$ cat src/rtl/memory_fifo_tester.sv
// Bring-up harness for the FIFO path: load Feature_Memory, copy it through a
// synchronous FIFO into Weight_Memory and expose each drained word on port_D.
module memory_fifo_tester #(
   parameter int DATA_W     = 8,
   parameter int MEM_DEPTH  = 16,
   parameter int FIFO_DEPTH = 8
) (
   input  logic              clk,
   input  logic              rst,
   input  logic [DATA_W-1:0] port_A,
   input  logic              W_en,
   input  logic              s_sig,
   input  logic              R_en,
   output logic [DATA_W-1:0] port_D,
   output logic              fifo_full,
   output logic              fifo_empty,
   output logic              copy_done
);

   localparam int MEM_AW  = $clog2(MEM_DEPTH);
   localparam int FIFO_AW = $clog2(FIFO_DEPTH);
   localparam int CNT_W   = FIFO_AW + 1;

   logic [DATA_W-1:0]  Feature_Memory [MEM_DEPTH];
   logic [DATA_W-1:0]  Weight_Memory  [MEM_DEPTH];
   logic [DATA_W-1:0]  fifo_mem       [FIFO_DEPTH];

   logic [MEM_AW-1:0]  ld_ptr_q,  ld_ptr_d;
   logic [MEM_AW-1:0]  src_idx_q, src_idx_d;
   logic [MEM_AW-1:0]  dst_idx_q, dst_idx_d;
   logic               copy_done_q, copy_done_d;
   logic [FIFO_AW-1:0] wr_ptr_q, wr_ptr_d;
   logic [FIFO_AW-1:0] rd_ptr_q, rd_ptr_d;
   logic [CNT_W-1:0]   count_q,  count_d;
   logic [DATA_W-1:0]  port_d_q, port_d_d;

   logic               push;
   logic               pop;
   logic [DATA_W-1:0]  head_word;

   // Handshake: push fires when the source has a word (s_sig, not loading,
   // copy unfinished) and the FIFO is not full; pop fires when R_en is high
   // and the FIFO is not empty. Both use the registered count, so a word
   // pushed on one edge is first poppable on the next.
   assign fifo_full  = (count_q == CNT_W'(FIFO_DEPTH));
   assign fifo_empty = (count_q == '0);
   assign push       = s_sig && !W_en && !copy_done_q && !fifo_full;
   assign pop        = R_en && !fifo_empty;
   assign head_word  = fifo_mem[rd_ptr_q];

   assign port_D    = port_d_q;
   assign copy_done = copy_done_q;

   always_comb begin
      ld_ptr_d    = ld_ptr_q;
      src_idx_d   = src_idx_q;
      dst_idx_d   = dst_idx_q;
      copy_done_d = copy_done_q;
      wr_ptr_d    = wr_ptr_q;
      rd_ptr_d    = rd_ptr_q;
      count_d     = count_q;
      port_d_d    = port_d_q;

      if (W_en) begin
         ld_ptr_d    = ld_ptr_q + 1'b1;
         src_idx_d   = '0;
         copy_done_d = 1'b0;
      end else if (push) begin
         src_idx_d = src_idx_q + 1'b1;
         if (src_idx_q == MEM_AW'(MEM_DEPTH - 1)) copy_done_d = 1'b1;
      end

      if (push) wr_ptr_d = wr_ptr_q + 1'b1;

      // A load re-arms the copy, so it overrides the destination advance.
      if (pop) begin
         rd_ptr_d  = rd_ptr_q + 1'b1;
         port_d_d  = head_word;
         dst_idx_d = dst_idx_q + 1'b1;
      end
      if (W_en) dst_idx_d = '0;

      case ({push, pop})
         2'b10:   count_d = count_q + 1'b1;
         2'b01:   count_d = count_q - 1'b1;
         default: count_d = count_q;
      endcase
   end

   always_ff @(posedge clk or negedge rst) begin
      if (!rst) begin
         ld_ptr_q    <= '0;
         src_idx_q   <= '0;
         dst_idx_q   <= '0;
         copy_done_q <= 1'b0;
         wr_ptr_q    <= '0;
         rd_ptr_q    <= '0;
         count_q     <= '0;
         port_d_q    <= '0;
      end else begin
         ld_ptr_q    <= ld_ptr_d;
         src_idx_q   <= src_idx_d;
         dst_idx_q   <= dst_idx_d;
         copy_done_q <= copy_done_d;
         wr_ptr_q    <= wr_ptr_d;
         rd_ptr_q    <= rd_ptr_d;
         count_q     <= count_d;
         port_d_q    <= port_d_d;
      end
   end

   always_ff @(posedge clk or negedge rst) begin
      if (!rst) begin
         for (int i = 0; i < MEM_DEPTH; i++) Feature_Memory[i] <= '0;
      end else if (W_en) begin
         Feature_Memory[ld_ptr_q] <= port_A;
      end
   end

   always_ff @(posedge clk or negedge rst) begin
      if (!rst) begin
         for (int i = 0; i < MEM_DEPTH; i++) Weight_Memory[i] <= '0;
      end else if (pop) begin
         Weight_Memory[dst_idx_q] <= head_word;
      end
   end

   // FIFO storage needs no reset: the pointers and count gate every read.
   always_ff @(posedge clk) begin
      if (push) fifo_mem[wr_ptr_q] <= Feature_Memory[src_idx_q];
   end

endmodule

$ cat config.mk
export PLATFORM = ihp-sg13g2
export DESIGN_NAME = memory_fifo_tester
export DESIGN_NICKNAME = d
export VERILOG_FILES = /design/src/rtl/memory_fifo_tester.sv
export SDC_FILE = /design/constraint.sdc
export NUM_CORES = 1
export LEC_CHECK = 0
export ABC_CLOCK_PERIOD_IN_PS = 3100
export BUFFER_PORTS_ARGS = -buffer_cell sg13g2_buf_2
export CORE_MARGIN = 35
export CORE_UTILIZATION = 49
export CTS_CLUSTER_DIAMETER = 200
export DETAILED_ROUTE_END_ITERATION = 6
export PLACE_DENSITY = 0.74
export RECOVER_POWER = 25
export SKIP_LAST_GASP = 1
export SYNTH_ARGS = -nofsm -noshare
export SYNTH_HDL_FRONTEND = slang
export SYNTH_SLANG_ARGS = --single-unit
$ cat constraint.sdc
create_clock -name clk -period 3.1 [get_ports clk]
set_input_delay 0.465 -clock clk [delete_from_list [all_inputs] [get_ports clk]]
set_output_delay 0.465 -clock clk [all_outputs]
set_load 0.02 [all_outputs]
$ cat ihp-sg13g2_excerpts/config.mk
# Some lines of ihp-sg13g2/config.mk
# A value set with ?= is a default, which the design's own settings replace.
export DONT_USE_CELLS += \
sg13g2_lgcp_1 \
sg13g2_sighold \
sg13g2_slgcp_1 \
sg13g2_dfrbp_2
export IO_PLACER_V ?= Metal2
export IO_PLACER_H ?= Metal3
export MIN_ROUTING_LAYER    ?= Metal2
export MAX_ROUTING_LAYER    ?= Metal5
$ cat ihp-sg13g2_excerpts/tech.lef
# Some lines of ihp-sg13g2/lef/sg13g2_tech.lef
LAYER Metal2
  TYPE ROUTING ;
  DIRECTION VERTICAL ;
  PITCH 0.48 ;
  WIDTH 0.20 ;
END Metal2
LAYER Metal3
  TYPE ROUTING ;
  DIRECTION HORIZONTAL ;
  PITCH 0.42 ;
  WIDTH 0.20 ;
END Metal3
LAYER Metal4
  TYPE ROUTING ;
  DIRECTION VERTICAL ;
  PITCH 0.48 ;
  WIDTH 0.20 ;
END Metal4
LAYER Metal5
  TYPE ROUTING ;
  DIRECTION HORIZONTAL ;
  PITCH 0.42 ;
  WIDTH 0.20 ;
END Metal5
# Some lines of ihp-sg13g2/lef/sg13g2_stdcell.lef
SITE CoreSite
  CLASS CORE ;
  SIZE 0.48 BY 3.78 ;
END CoreSite
$ cat ihp-sg13g2_excerpts/setRC.tcl
# Some lines of ihp-sg13g2/setRC.tcl
# Resistance in kohm and capacitance in pF, per um of wire. Final timing uses extracted values instead.
set_layer_rc -layer Metal2 -resistance 2.53519E-03 -capacitance 1.69121E-04
set_layer_rc -layer Metal3 -resistance 1.54329E-03 -capacitance 1.82832E-04
set_layer_rc -layer Metal4 -resistance 6.31424E-04 -capacitance 1.66454E-04
set_layer_rc -layer Metal5 -resistance 6.84051E-04 -capacitance 8.57431E-05
set_wire_rc -signal -resistance 2.07259E-03 -capacitance 1.73072E-04
set_wire_rc -clock -resistance 2.48603E-03 -capacitance 1.44812E-04
$ cat ihp-sg13g2_excerpts/cells.lib
/* Excerpt of the cell library that the flow read, with its values unchanged. Cells: for some kinds
   of gate, the type with the most total area after synthesis of run 1. Some cells of the worst
   setup path after synthesis of run 1 are included. Delay tables are given for some arcs of that
   path. Further tables are examples, with their first few index points only. Everything else is
   left out. */
/* ihp-sg13g2/lib/sg13g2_stdcell_typ_1p20V_25C.lib */
library (sg13g2_stdcell_typ_1p20V_25C) {
  delay_model : table_lookup;
  capacitive_load_unit (1,pf);
  leakage_power_unit : "1pW";
  time_unit : "1ns";
  voltage_unit : "1V";
  input_threshold_pct_fall : 50;
  input_threshold_pct_rise : 50;
  nom_temperature : 25;
  nom_voltage : 1.2;
  output_threshold_pct_fall : 50;
  output_threshold_pct_rise : 50;
  slew_lower_threshold_pct_fall : 20;
  slew_lower_threshold_pct_rise : 20;
  slew_upper_threshold_pct_fall : 80;
  slew_upper_threshold_pct_rise : 80;
  operating_conditions (sg13g2_stdcell_typ_1p20V_25C) {
    process : 1;
    temperature : 25;
    voltage : 1.2;
  }
  power_lut_template (POWER_7x7ds1) {
    variable_1 : input_transition_time;
    variable_2 : total_output_net_capacitance;
  }
  lu_table_template (TIMING_DELAY_7x7ds1) {
    variable_1 : input_net_transition;
    variable_2 : total_output_net_capacitance;
  }
  power_lut_template (passive_POWER_7x1ds1) {
    variable_1 : input_transition_time;
  }
  cell (sg13g2_dfrbpq_1) {
    area : 48.9888;
    cell_leakage_power : 510.516;
    pin (Q) {
      direction : "output";
      function : "IQ";
      max_capacitance : 0.3;
    }
    pin (CLK) {
      direction : "input";
      capacitance : 0.00276968;
      rise_capacitance : 0.00296935;
      fall_capacitance : 0.00253673;
      internal_power () {
        rise_power (passive_POWER_7x1ds1) {
          index_1 ("0.0186, 0.0966");
          values ( \
            "0.0110468, 0.0106605" \
          );
        }
      }
    }
    pin (D) {
      direction : "input";
      capacitance : 0.00141962;
      rise_capacitance : 0.00140953;
      fall_capacitance : 0.00142972;
    }
    pin (RESET_B) {
      direction : "input";
      capacitance : 0.00508666;
      rise_capacitance : 0.00509659;
      fall_capacitance : 0.00507838;
    }
    ff (IQ,IQN) {
      clear : "RESET_B'";
      clocked_on : "CLK";
      next_state : "D";
    }
  }
  cell (sg13g2_mux2_1) {
    area : 18.144;
    cell_leakage_power : 246.339;
    pin (X) {
      direction : "output";
      function : "(!S*A0)+(S*A1)";
      max_capacitance : 0.3;
      internal_power () {
        related_pin : "S";
        rise_power (POWER_7x7ds1) {
          index_1 ("0.0186, 0.0966, 0.174");
          index_2 ("0.001, 0.0234");
          values ( \
            "0.00907677, 0.00945737", \
            "0.00898543, 0.00934673", \
            "0.00895423, 0.00924473" \
          );
        }
      }
    }
    pin (A0) {
      direction : "input";
      capacitance : 0.00278055;
      rise_capacitance : 0.00282301;
      fall_capacitance : 0.00273808;
    }
    pin (A1) {
      direction : "input";
      capacitance : 0.00288461;
      rise_capacitance : 0.0029269;
      fall_capacitance : 0.00284232;
    }
    pin (S) {
      direction : "input";
      capacitance : 0.00505031;
      rise_capacitance : 0.00509659;
      fall_capacitance : 0.00500403;
    }
  }
  cell (sg13g2_nand2_1) {
    area : 7.2576;
    cell_leakage_power : 81.2456;
    pin (Y) {
      direction : "output";
      function : "!(A*B)";
      max_capacitance : 0.3;
    }
    pin (A) {
      direction : "input";
      capacitance : 0.00288593;
      rise_capacitance : 0.00292764;
      fall_capacitance : 0.00284422;
    }
    pin (B) {
      direction : "input";
      capacitance : 0.00297812;
      rise_capacitance : 0.00309603;
      fall_capacitance : 0.0028602;
    }
  }
  cell (sg13g2_nand4_1) {
    area : 10.8864;
    pin (Y) {
      direction : "output";
      function : "!(A*B*C*D)";
      max_capacitance : 0.3;
      timing () {
        related_pin : "C";
        timing_sense : negative_unate;
        timing_type : combinational;
        cell_fall (TIMING_DELAY_7x7ds1) {
          index_1 ("0.0186, 0.0966, 0.174, 0.3294, 0.6408, 1.263, 2.5074");
          index_2 ("0.001, 0.0234, 0.039, 0.0648, 0.108, 0.18, 0.3");
          values ( \
            "0.0791897, 0.257114, 0.379621, 0.581898, 0.920276, 1.48483, 2.42468", \
            "0.10484, 0.287102, 0.410026, 0.612881, 0.951772, 1.51633, 2.45636", \
            "0.122763, 0.31317, 0.436788, 0.639716, 0.978718, 1.5433, 2.48382", \
            "0.149237, 0.359991, 0.487556, 0.692292, 1.03187, 1.59691, 2.53813", \
            "0.184844, 0.43981, 0.57861, 0.793643, 1.13878, 1.70466, 2.64554", \
            "0.231357, 0.56474, 0.728882, 0.968928, 1.3381, 1.91894, 2.86522", \
            "0.305536, 0.750595, 0.96008, 1.24848, 1.67121, 2.30329, 3.28792" \
          );
        }
      }
    }
    pin (A) {
      direction : "input";
      capacitance : 0.00287103;
      rise_capacitance : 0.00290247;
      fall_capacitance : 0.00283958;
    }
    pin (B) {
      direction : "input";
      capacitance : 0.00301034;
      rise_capacitance : 0.00310698;
      fall_capacitance : 0.00291369;
    }
    pin (C) {
      direction : "input";
      capacitance : 0.00302907;
      rise_capacitance : 0.00313842;
      fall_capacitance : 0.00291972;
    }
    pin (D) {
      direction : "input";
      capacitance : 0.00299934;
      rise_capacitance : 0.00312127;
      fall_capacitance : 0.00287742;
    }
  }
  cell (sg13g2_nor3_2) {
    area : 16.3296;
    pin (Y) {
      direction : "output";
      function : "!(A+B+C)";
      max_capacitance : 0.6;
      timing () {
        related_pin : "B";
        timing_sense : negative_unate;
        timing_type : combinational;
        cell_rise (TIMING_DELAY_7x7ds1) {
          index_1 ("0.0186, 0.0966, 0.174, 0.3294, 0.6408, 1.263, 2.5074");
          index_2 ("0.001, 0.0468, 0.078, 0.1296, 0.216, 0.36, 0.6");
          values ( \
            "0.0646975, 0.269395, 0.406645, 0.633352, 1.01275, 1.64505, 2.69874", \
            "0.0892436, 0.298488, 0.43628, 0.663492, 1.04352, 1.67575, 2.72967", \
            "0.103805, 0.324675, 0.46273, 0.689967, 1.07028, 1.70316, 2.75697", \
            "0.121817, 0.374676, 0.516109, 0.744561, 1.12484, 1.75806, 2.81241", \
            "0.144463, 0.459076, 0.61494, 0.853322, 1.23753, 1.87139, 2.92623", \
            "0.178861, 0.584793, 0.771326, 1.04058, 1.44919, 2.09473, 3.1501", \
            "0.233236, 0.762208, 1.00207, 1.33103, 1.8054, 2.50736, 3.5984" \
          );
        }
      }
    }
    pin (A) {
      direction : "input";
      capacitance : 0.00575969;
      rise_capacitance : 0.00569391;
      fall_capacitance : 0.00582547;
    }
    pin (B) {
      direction : "input";
      capacitance : 0.0057518;
      rise_capacitance : 0.00575015;
      fall_capacitance : 0.00575344;
    }
    pin (C) {
      direction : "input";
      capacitance : 0.00557185;
      rise_capacitance : 0.00574315;
      fall_capacitance : 0.00540054;
    }
  }
  cell (sg13g2_o21ai_1) {
    area : 9.072;
    cell_leakage_power : 126.64;
    pin (Y) {
      direction : "output";
      function : "!((A1+A2)*B1)";
      max_capacitance : 0.3;
    }
    pin (A1) {
      direction : "input";
      capacitance : 0.00337155;
      rise_capacitance : 0.00346418;
      fall_capacitance : 0.00327892;
    }
    pin (A2) {
      direction : "input";
      capacitance : 0.0033406;
      rise_capacitance : 0.00352754;
      fall_capacitance : 0.00315366;
    }
    pin (B1) {
      direction : "input";
      capacitance : 0.00320963;
      rise_capacitance : 0.00329962;
      fall_capacitance : 0.00311964;
    }
  }
}
The excerpt's cells in the synthesized netlist of run 1
Instances and area
  dfrbpq_1: number 219, total area 10728.5 µm²
  mux2_1: number 124, total area 2249.9 µm²
  o21ai_1: number 117, total area 1061.4 µm²
  nand2_1: number 95, total area 689.5 µm²
  nand4_1: number 7, total area 76.2 µm²
  nor3_2: number 2, total area 32.7 µm²
  types not in the excerpt (28): number 297, total area 4014.6 µm²
  total: number 861, total area 18852.8 µm²

Worst setup path after synthesis of run 1, arc by arc
OpenSTA, ideal clock, no wires.
Start of the path
  kind: input to register
  input arrival: 0.4650 ns
Arc by arc
  inv_1: pins A -> Y, edge in and out rise -> fall, slew at the input 0.0000 ns, fanout 1, load 0.0058 pF, arc delay 0.0249 ns, output arrival 0.4899 ns
  nor3_2: pins B -> Y, edge in and out fall -> rise, slew at the input 0.0206 ns, fanout 4, load 0.0133 pF, arc delay 0.1202 ns, output arrival 0.6102 ns
  buf_4: pins A -> X, edge in and out rise -> rise, slew at the input 0.1273 ns, fanout 10, load 0.0336 pF, arc delay 0.1516 ns, output arrival 0.7618 ns
  nand4_1: pins C -> Y, edge in and out rise -> fall, slew at the input 0.0539 ns, fanout 1, load 0.0036 pF, arc delay 0.1112 ns, output arrival 0.8730 ns
  buf_4: pins A -> X, edge in and out fall -> fall, slew at the input 0.0858 ns, fanout 7, load 0.0256 pF, arc delay 0.1119 ns, output arrival 0.9849 ns
  buf_8: pins A -> X, edge in and out fall -> fall, slew at the input 0.0362 ns, fanout 10, load 0.0311 pF, arc delay 0.0821 ns, output arrival 1.0670 ns
  o21ai_1: pins A1 -> Y, edge in and out fall -> rise, slew at the input 0.0277 ns, fanout 1, load 0.0014 pF, arc delay 0.0730 ns, output arrival 1.1400 ns
End of the path
  arrival time: 1.1400 ns
  data required time: 2.9725 ns
  slack: 1.8325 ns

==> impl_metrics.xml, run 1 <==
<?xml version="1.0" encoding="UTF-8"?>
<metrics>
  <group name="run_status">
    <metric name="result_of_the_run" unit="">completed</metric>
  </group>
  <group name="timing">
    <metric name="timing.setup.tns" unit="ns">0</metric>
    <metric name="max-slew-margin-rel" unit="">0.715</metric>
    <metric name="rsz0062_at_grt" unit="">false</metric>
    <metric name="timing.fmax" unit="MHz">539</metric>
    <metric name="timing.clock.skew" unit="ns">0.0113</metric>
    <metric name="number_of_max_fanout_violations_in_the_final_report" unit="">0</metric>
    <metric name="worst_pin_slew" unit="ns">0.716</metric>
    <metric name="period_needed" unit="ns">1.86</metric>
    <metric name="setup_viol" unit="">0</metric>
    <metric name="final-max-slew-violation-count" unit="">0</metric>
    <metric name="final_hold_viol_count" unit="">0</metric>
    <metric name="timing.final.crit_share" unit="">0.598</metric>
  </group>
  <group name="die">
    <metric name="rows" unit="">51</metric>
    <metric name="io_pins" unit="">24</metric>
    <metric name="fp.dieArea" unit="sq mm">0.0708</metric>
    <metric name="fp.dieW" unit="um">266</metric>
    <metric name="die_h" unit="um">266</metric>
    <metric name="tap-cell-count" unit="">0</metric>
    <metric name="design.core.area" unit="sq mm">0.0378</metric>
    <metric name="floorplan.initialDensity" unit="">0.499</metric>
  </group>
  <group name="job">
    <metric name="max_cap_viol_count" unit="">0</metric>
  </group>
  <group name="power_and_ir_drop">
    <metric name="power_frac_comb" unit="">0.197</metric>
    <metric name="power" unit="mW">10.3</metric>
    <metric name="peakVddDrop" unit="uV">8030</metric>
    <metric name="leakage_power_summed_over_all_cells" unit="nW">1220</metric>
    <metric name="cell_internal_pwr" unit="mW">8.22</metric>
    <metric name="seq_power_share" unit="">0.585</metric>
    <metric name="power_density_over_cell_area" unit="mW/mm^2">504</metric>
    <metric name="clkPwrFrac" unit="">0.218</metric>
    <metric name="net-switching-power" unit="mW">2.12</metric>
    <metric name="switching_share" unit="">0.205</metric>
  </group>
  <group name="layout">
    <metric name="finalInstanceArea" unit="sq mm">0.0205</metric>
    <metric name="nNetsFinal" unit="">1006</metric>
    <metric name="fraction_of_layout_cells_with_a_size_suffix_above_1" unit="">0.0635</metric>
    <metric name="syn_to_final_growth" unit="%">8.80</metric>
    <metric name="number_of_diodes_added_for_antenna_fixing" unit="">0</metric>
  </group>
  <group name="clocking">
    <metric name="root_buffer" unit="">sg13g2_buf_8</metric>
    <metric name="clock_tree.htree_level_count" unit="">2</metric>
    <metric name="cts.repair.resized" unit="">0</metric>
    <metric name="cts-root-to-sink-buffers" unit="">3</metric>
    <metric name="cts_inserted_buffers" unit="">33</metric>
    <metric name="clk_transition_reported_paths" unit="ns">0.03</metric>
    <metric name="clkLatencyLatePin" unit="ns">0.30</metric>
    <metric name="cts.repair_timing.setup_buffer_count" unit="">0</metric>
    <metric name="cts_num_sinks" unit="">219</metric>
    <metric name="post_cts_hold_buffer_count" unit="">0</metric>
    <metric name="tritoncts_clock_tree" unit="">done</metric>
  </group>
  <group name="detailed_routing">
    <metric name="route.metal3.wl" unit="mm">13.7</metric>
    <metric name="wl_metal4" unit="um">737</metric>
    <metric name="postRouteAntennaNets" unit="">0</metric>
    <metric name="remaining_drc_errors" unit="">0</metric>
    <metric name="routed_via_density" unit="">6.64</metric>
    <metric name="drt-total-wl" unit="mm">30.3</metric>
    <metric name="detailedRoute.firstIterationViolations" unit="">304</metric>
    <metric name="route.vias.total" unit="">6588</metric>
    <metric name="routed_wire_length_per_instance" unit="um">30.6</metric>
    <metric name="wl_metal2" unit="mm">15.8</metric>
    <metric name="drt_pass1_iterations" unit="">4</metric>
  </group>
  <group name="global_routing">
    <metric name="grt_max_degree" unit="">9</metric>
    <metric name="first_global_vias" unit="">6861</metric>
    <metric name="grt_antenna_before_repair" unit="">0</metric>
    <metric name="grt_pass1_wl" unit="mm">47.5</metric>
    <metric name="global_route.overflow_total" unit="">0</metric>
    <metric name="gr-usage-all-layers" unit="">0.0564</metric>
  </group>
  <group name="yosys">
    <metric name="netlist.top_cell.by_area" unit="">sg13g2_dfrbpq_1</metric>
    <metric name="synth_cell_types" unit="">34</metric>
    <metric name="syn_area_per_cell" unit="sq um">21.9</metric>
    <metric name="synth_area" unit="sq mm">0.0189</metric>
    <metric name="synth-seq-area-share" unit="">0.569</metric>
    <metric name="yosysWarningCount" unit="">1</metric>
    <metric name="synth_top_area_frac" unit="">0.569</metric>
    <metric name="syn-instance-count" unit="">861</metric>
    <metric name="ys_dominant_reg_cell" unit="">sg13g2_dfrbpq_1</metric>
    <metric name="synth.ff_latch_count" unit="">219</metric>
    <metric name="cell_types_occupying_the_most_area_after_synthesis" unit="">sg13g2_dfrbpq_1 (57%), sg13g2_mux2_1 (12%), sg13g2_mux4_1 (6.1%)</metric>
  </group>
  <group name="worst_setup_path">
    <metric name="critical_setup_path_kind" unit="">reg -&gt; reg</metric>
    <metric name="worst_setup_path_start_kind" unit="">register</metric>
    <metric name="timing.critical_path.slowest_cell_delay" unit="ns">0.32</metric>
    <metric name="critical_path_buf_inv_count" unit="">2</metric>
    <metric name="critPathCaptureType" unit="">register</metric>
    <metric name="crit_path_max_fanout" unit="">8</metric>
    <metric name="worst-r2r-setup-slack" unit="ns">1.24</metric>
    <metric name="cpMaxStageDelayCell" unit="">sg13g2_a22oi_1</metric>
    <metric name="cp_cell_sequence" unit="">buf_1 -&gt; nor2b_1 -&gt; buf_1 -&gt; a22oi_1 -&gt; mux2_1 -&gt; a22oi_1 -&gt; o21ai_1</metric>
    <metric name="crit_arrival" unit="ns">2.01</metric>
    <metric name="required" unit="ns">3.26</metric>
    <metric name="worst_path_dominant_cell_family" unit="">compound AO/OA/AOI/OAI gates</metric>
  </group>
  <group name="placement">
    <metric name="placed_area" unit="sq mm">0.0191</metric>
    <metric name="buffer_ports.inserted" unit="">23</metric>
    <metric name="dp_hpwl" unit="mm">22.6</metric>
    <metric name="gpl.final_weighted_congestion" unit="">0.489</metric>
  </group>
  <group name="min_path">
    <metric name="holdCritPathClass" unit="">reg -&gt; reg</metric>
  </group>
</metrics>
## path summary, 6_finish.rpt
check,startpoint,end,cells past startpoint
min reg2reg,port_D[4],port_D[4],2
min in group asynchronous,rst,Feature_Memory[56],1
max in group asynchronous,rst,Feature_Memory[22],4
max,src_idx_q[1],fifo_mem[2][3],7
max reg2reg,src_idx_q[1],fifo_mem[2][3],7
min,port_D[4],port_D[4],2
## layout make-up
type / count / area [sq um]
Multi-Input combinational cell: 530 / 6830
Timing Repair Buffer: 122 / 924
Fill cell: 1909 / 17200
Sequential cell: 219 / 10700
Clock buffer: 34 / 1430
Inverter: 23 / 129
Tie cell: 64 / 464
## placed cells by master (no fill, tap or decap), types with 10 or more instances in the layout
cell type,n
sg13g2_a21oi_1,14
sg13g2_buf_16,29
sg13g2_tiehi,64
sg13g2_mux2_1,124
sg13g2_dfrbpq_1,219
sg13g2_inv_1,21
sg13g2_nor2b_1,14
sg13g2_a22oi_1,18
sg13g2_nor2_1,23
sg13g2_buf_1,101
sg13g2_o21ai_1,117
sg13g2_a221oi_1,10
sg13g2_mux4_1,30
sg13g2_nand2_1,95
sg13g2_buf_2,21
sg13g2_xnor2_1,13
sg13g2_nand2b_1,31
## kinds of logic (layout without fill, tap and decap cells)
family          after synthesis  in the layout  synth area share
other cells                   1             64          0.000385
compound gates              162            162            0.0834
xor+xnor                     15             15            0.0115
buf+inv                     111            179            0.0672
flops                       219            219             0.569
simple gates                199            199            0.0884
mux                         154            154             0.180
## registers in the layout, summed over array words and instances, names as in the netlist
| name | flops |
|---|---|
| fifo_mem | 64 |
| rd_ptr_q | 3 |
| Feature_Memory | 128 |
| port_D | 8 |
| copy_done | 1 |
| src_idx_q | 4 |
| count_q | 4 |
| wr_ptr_q | 3 |
| ld_ptr_q | 4 |
## metrics by stage
| stage | utilization | hold slack, ns | setup slack, ns | std cells |
|---|---|---|---|---|
| final | 0.543 | 0.281 | 1.24 | 992 |
| after global routing | 0.543 | 0.293 | 1.08 | 992 |
| after CTS | 0.544 | 0.283 | 1.22 | 992 |
| after detailed placement | 0.506 | 0.276 | 1.20 | 958 |
| after global placement | 0.506 | 0.271 | 1.25 | 958 |
| after floorplan | - | 0.262 | 1.83 | 924 |
## cells in the mapped netlist (18+ instances only)
cell type / n
sg13g2_buf_1: 22
sg13g2_nand2b_1: 31
sg13g2_a22oi_1: 18
sg13g2_dfrbpq_1: 219
sg13g2_nand2_1: 95
sg13g2_mux4_1: 30
sg13g2_buf_4: 19
sg13g2_nor2_1: 23
sg13g2_buf_2: 31
sg13g2_mux2_1: 124
sg13g2_o21ai_1: 117
sg13g2_inv_1: 21
## power by group through the flow
| stage | clock network [mW] | logic, mW | registers, mW |
|---|---|---|---|
| 2_1_floorplan | 0 | 1.74 | 5.92 |
| 3_3_place_gp | 0 | 1.98 | 6.06 |
| 3_5_place_dp | 0 | 2.04 | 6.09 |
| 4_1_cts | 2.27 | 2.05 | 6.06 |
| 5_1_grt | 2.36 | 2.24 | 6.16 |
| 6_report | 2.25 | 2.03 | 6.06 |
## per-layer routing
layer | vias up | track usage | part of all wire
Metal5 | - | 0 | 0.00030
Metal4 | 2 | 0 | 0.024
Metal3 | 101 | 0.0925 | 0.45
Metal2 | 3086 | 0.138 | 0.52
Metal1 | 3399 | - | -
## worst min-delay path: cells and delay by family (launching register included)
kind / cells / cell delay, ns
AO/OA/AOI/OAI: 1 / 0.04
AND/OR/NAND/NOR: 1 / 0.04
flip-flops: 1 / 0.17
Note: power is estimated with default switching activity, not from simulation.
==> inputs of run 2 (changes only) <==
--- a/config.mk
+++ b/config.mk
@@ -5,7 +5,7 @@
 export SDC_FILE = /design/constraint.sdc
 export NUM_CORES = 1
 export LEC_CHECK = 0
-export ABC_CLOCK_PERIOD_IN_PS = 3100
+export ABC_CLOCK_PERIOD_IN_PS = 1800
 export BUFFER_PORTS_ARGS = -buffer_cell sg13g2_buf_2
 export CORE_MARGIN = 35
 export CORE_UTILIZATION = 49
==> constraint.sdc (replaced) <==
create_clock -name clk -period 1.8 [get_ports clk]
set_input_delay 0.27 -clock clk [delete_from_list [all_inputs] [get_ports clk]]
set_output_delay 0.27 -clock clk [all_outputs]
set_load 0.02 [all_outputs]
==> run 2 against run 1 <==
Net effect:
- largest power group unchanged
- global-route usage rose by 0.14 points
- sequential power up 73%
- largest cell class unchanged
- die area unchanged
- register-to-register slack worse by 0.95 ns
- maximum frequency grew 23%
- flip-flop and latch count stayed put
==> impl_metrics.xml, run 2 (synthesis results as in run 1) <==
<?xml version="1.0" encoding="UTF-8"?>
<metrics>
  <group name="timing">
    <metric name="final-max-slew-violation-count" unit="">0</metric>
    <metric name="max-slew-margin-rel" unit="">0.843</metric>
    <metric name="final_hold_viol_count" unit="">0</metric>
    <metric name="period_needed" unit="ns">1.51</metric>
    <metric name="timing.setup.tns" unit="ns">0</metric>
    <metric name="setup_viol" unit="">0</metric>
    <metric name="number_of_max_fanout_violations_in_the_final_report" unit="">0</metric>
    <metric name="timing.fmax" unit="MHz">663</metric>
    <metric name="worst_pin_slew" unit="ns">0.394</metric>
    <metric name="rsz0062_at_grt" unit="">false</metric>
    <metric name="timing.final.crit_share" unit="">0.838</metric>
    <metric name="timing.clock.skew" unit="ns">0.00523</metric>
  </group>
  <group name="power_and_ir_drop">
    <metric name="power_density_over_cell_area" unit="mW/mm^2">861</metric>
    <metric name="net-switching-power" unit="mW">3.69</metric>
    <metric name="switching_share" unit="">0.206</metric>
    <metric name="seq_power_share" unit="">0.584</metric>
    <metric name="power_frac_comb" unit="">0.199</metric>
    <metric name="leakage_power_summed_over_all_cells" unit="nW">1200</metric>
    <metric name="cell_internal_pwr" unit="mW">14.2</metric>
    <metric name="peakVddDrop" unit="uV">26300</metric>
    <metric name="clkPwrFrac" unit="">0.217</metric>
  </group>
  <group name="detailed_routing">
    <metric name="wl_metal4" unit="um">743</metric>
    <metric name="remaining_drc_errors" unit="">0</metric>
    <metric name="route.vias.total" unit="">6645</metric>
    <metric name="routed_via_density" unit="">6.51</metric>
    <metric name="route.metal3.wl" unit="mm">14.1</metric>
    <metric name="detailedRoute.firstIterationViolations" unit="">313</metric>
    <metric name="drt_pass1_iterations" unit="">5</metric>
    <metric name="wl_metal2" unit="mm">15.9</metric>
    <metric name="dr.max_layer_used" unit="">Metal4</metric>
    <metric name="drt-total-wl" unit="mm">30.7</metric>
    <metric name="postRouteAntennaNets" unit="">0</metric>
    <metric name="routed_wire_length_per_instance" unit="um">30.1</metric>
  </group>
  <group name="worst_setup_path">
    <metric name="crit_path_max_fanout" unit="">8</metric>
    <metric name="required" unit="ns">1.97</metric>
    <metric name="worst_setup_path_start_kind" unit="">register</metric>
    <metric name="timing.critical_path.from" unit="">src_idx_q[2]</metric>
    <metric name="critPathCaptureType" unit="">register</metric>
    <metric name="reg2regPathDepth" unit="">7</metric>
    <metric name="worst-r2r-setup-slack" unit="ns">0.29</metric>
    <metric name="crit-reg2reg-launch" unit="">src_idx_q[2]</metric>
    <metric name="cpMaxStageDelayCell" unit="">sg13g2_mux4_1</metric>
    <metric name="cp_cell_sequence" unit="">buf_1 -&gt; buf_1 -&gt; mux4_1 -&gt; or2_1 -&gt; a22oi_1 -&gt; buf_1 -&gt; o21ai_1</metric>
    <metric name="timing.critical_path.mode_cell" unit="">sg13g2_buf_1</metric>
    <metric name="timing.rr.end" unit="">fifo_mem[2][6]</metric>
    <metric name="critical_setup_path_kind" unit="">reg -&gt; reg</metric>
    <metric name="crit_arrival" unit="ns">1.68</metric>
    <metric name="timing.critical_path.slowest_cell_delay" unit="ns">0.27</metric>
  </group>
  <group name="placement">
    <metric name="buffer_ports.inserted" unit="">23</metric>
    <metric name="dp_hpwl" unit="mm">23.1</metric>
    <metric name="gpl.final_weighted_congestion" unit="">0.487</metric>
    <metric name="place_inst" unit="">986</metric>
  </group>
  <group name="global_routing">
    <metric name="first_global_vias" unit="">7009</metric>
    <metric name="grt_max_degree" unit="">9</metric>
    <metric name="gr-usage-all-layers" unit="">0.0578</metric>
    <metric name="global_route.overflow_total" unit="">0</metric>
    <metric name="grt_pass1_wl" unit="mm">48.6</metric>
    <metric name="grt_antenna_before_repair" unit="">0</metric>
  </group>
  <group name="die">
    <metric name="tap-cell-count" unit="">0</metric>
    <metric name="io_pins" unit="">24</metric>
    <metric name="die_h" unit="um">266</metric>
    <metric name="floorplan.initialDensity" unit="">0.499</metric>
    <metric name="design.core.area" unit="sq mm">0.0378</metric>
    <metric name="fp.dieArea" unit="sq mm">0.0708</metric>
    <metric name="rows" unit="">51</metric>
    <metric name="fp.dieW" unit="um">266</metric>
  </group>
  <group name="min_path">
    <metric name="min_to" unit="">Feature_Memory[40]</metric>
    <metric name="hold_path_startpoint" unit="">port_A[0]</metric>
    <metric name="holdCritPathClass" unit="">in -&gt; reg</metric>
    <metric name="hold_path_depth" unit="">2</metric>
  </group>
  <group name="clocking">
    <metric name="clkLatencyLatePin" unit="ns">0.30</metric>
    <metric name="cts_num_sinks" unit="">219</metric>
    <metric name="cts.repair.resized" unit="">0</metric>
    <metric name="clk_transition_reported_paths" unit="ns">0.03</metric>
    <metric name="cts_inserted_buffers" unit="">33</metric>
    <metric name="post_cts_hold_buffer_count" unit="">0</metric>
    <metric name="cts-root-to-sink-buffers" unit="">3</metric>
    <metric name="root_buffer" unit="">sg13g2_buf_8</metric>
    <metric name="clock_tree.htree_level_count" unit="">2</metric>
    <metric name="cts.repair_timing.setup_buffer_count" unit="">0</metric>
    <metric name="tritoncts_clock_tree" unit="">done</metric>
  </group>
  <group name="layout">
    <metric name="syn_to_final_growth" unit="%">10.3</metric>
    <metric name="largest-register" unit="">Feature_Memory</metric>
    <metric name="fraction_of_layout_cells_with_a_size_suffix_above_1" unit="">0.0853</metric>
    <metric name="nNetsFinal" unit="">1034</metric>
    <metric name="fin_cells" unit="">1020</metric>
    <metric name="layout_commonest_cell" unit="">sg13g2_dfrbpq_1</metric>
    <metric name="most-common-layout-cells" unit="">sg13g2_dfrbpq_1 (219), sg13g2_mux2_1 (124), sg13g2_o21ai_1 (117)</metric>
    <metric name="number_of_diodes_added_for_antenna_fixing" unit="">0</metric>
    <metric name="postLayoutCoreUtil" unit="">0.551</metric>
    <metric name="largest_register_ff_count" unit="">128</metric>
  </group>
  <group name="run_status">
    <metric name="result_of_the_run" unit="">completed</metric>
  </group>
  <group name="job">
    <metric name="max_cap_viol_count" unit="">0</metric>
  </group>
</metrics>
run 2: layout make-up:
class | count | area (sq um)
Clock buffer | 34 | 1430
Fill cell | 1904 | 17000
Tie cell | 64 | 464
Sequential cell | 219 | 10700
Multi-Input combinational cell | 530 | 6850
Timing Repair Buffer | 150 | 1190
Inverter | 23 | 129
run 2: critical path: cells and delay by family (launching register included):
family                 cells  cell delay [ns]
AOI/OAI and AO/OA          2             0.19
muxes                      1             0.27
DFF                        1             0.25
buffers and inverters      3             0.56
and+or+nand+nor            1             0.10
run 2: how the worst max path moves through the flow:
stage,to,depth (start not counted)
after floorplan,count_q[1],7
after global placement,fifo_mem[6][2],7
after detailed placement,fifo_mem[4][2],7
after CTS,fifo_mem[4][2],7
after global routing,fifo_mem[0][7],7
final,fifo_mem[2][6],7
run 2: metrics by stage:
step                      power, mW  worst slack, ns  hold slack (ns)  instance area (sq um)
final                          17.9            0.292            0.172                  20800
after global routing           18.7            0.156            0.144                  20800
after CTS                      18.0            0.281            0.146                  20800
after detailed placement       14.1            0.293            0.277                  19400
after global placement         13.9            0.298            0.272                  19400
after floorplan                13.2            0.685            0.262                  19300
run 2: power by group through the flow:
stage          clock (mW)  combinational, mW  sequential, mW
2_1_floorplan           0               3.00            10.2
3_3_place_gp            0               3.47            10.5
3_5_place_dp            0               3.56            10.5
4_1_cts              3.92               3.58            10.5
5_1_grt              4.09               3.94            10.6
6_report             3.88               3.56            10.5
run 2: metal layers:
| layer | up-vias | GRT usage |
|---|---|---|
| Metal1 | 3459 | - |
| Metal2 | 3062 | 0.140 |
| Metal3 | 124 | 0.0956 |
| Metal4 | 0 | 0 |
| Metal5 | - | 0 |
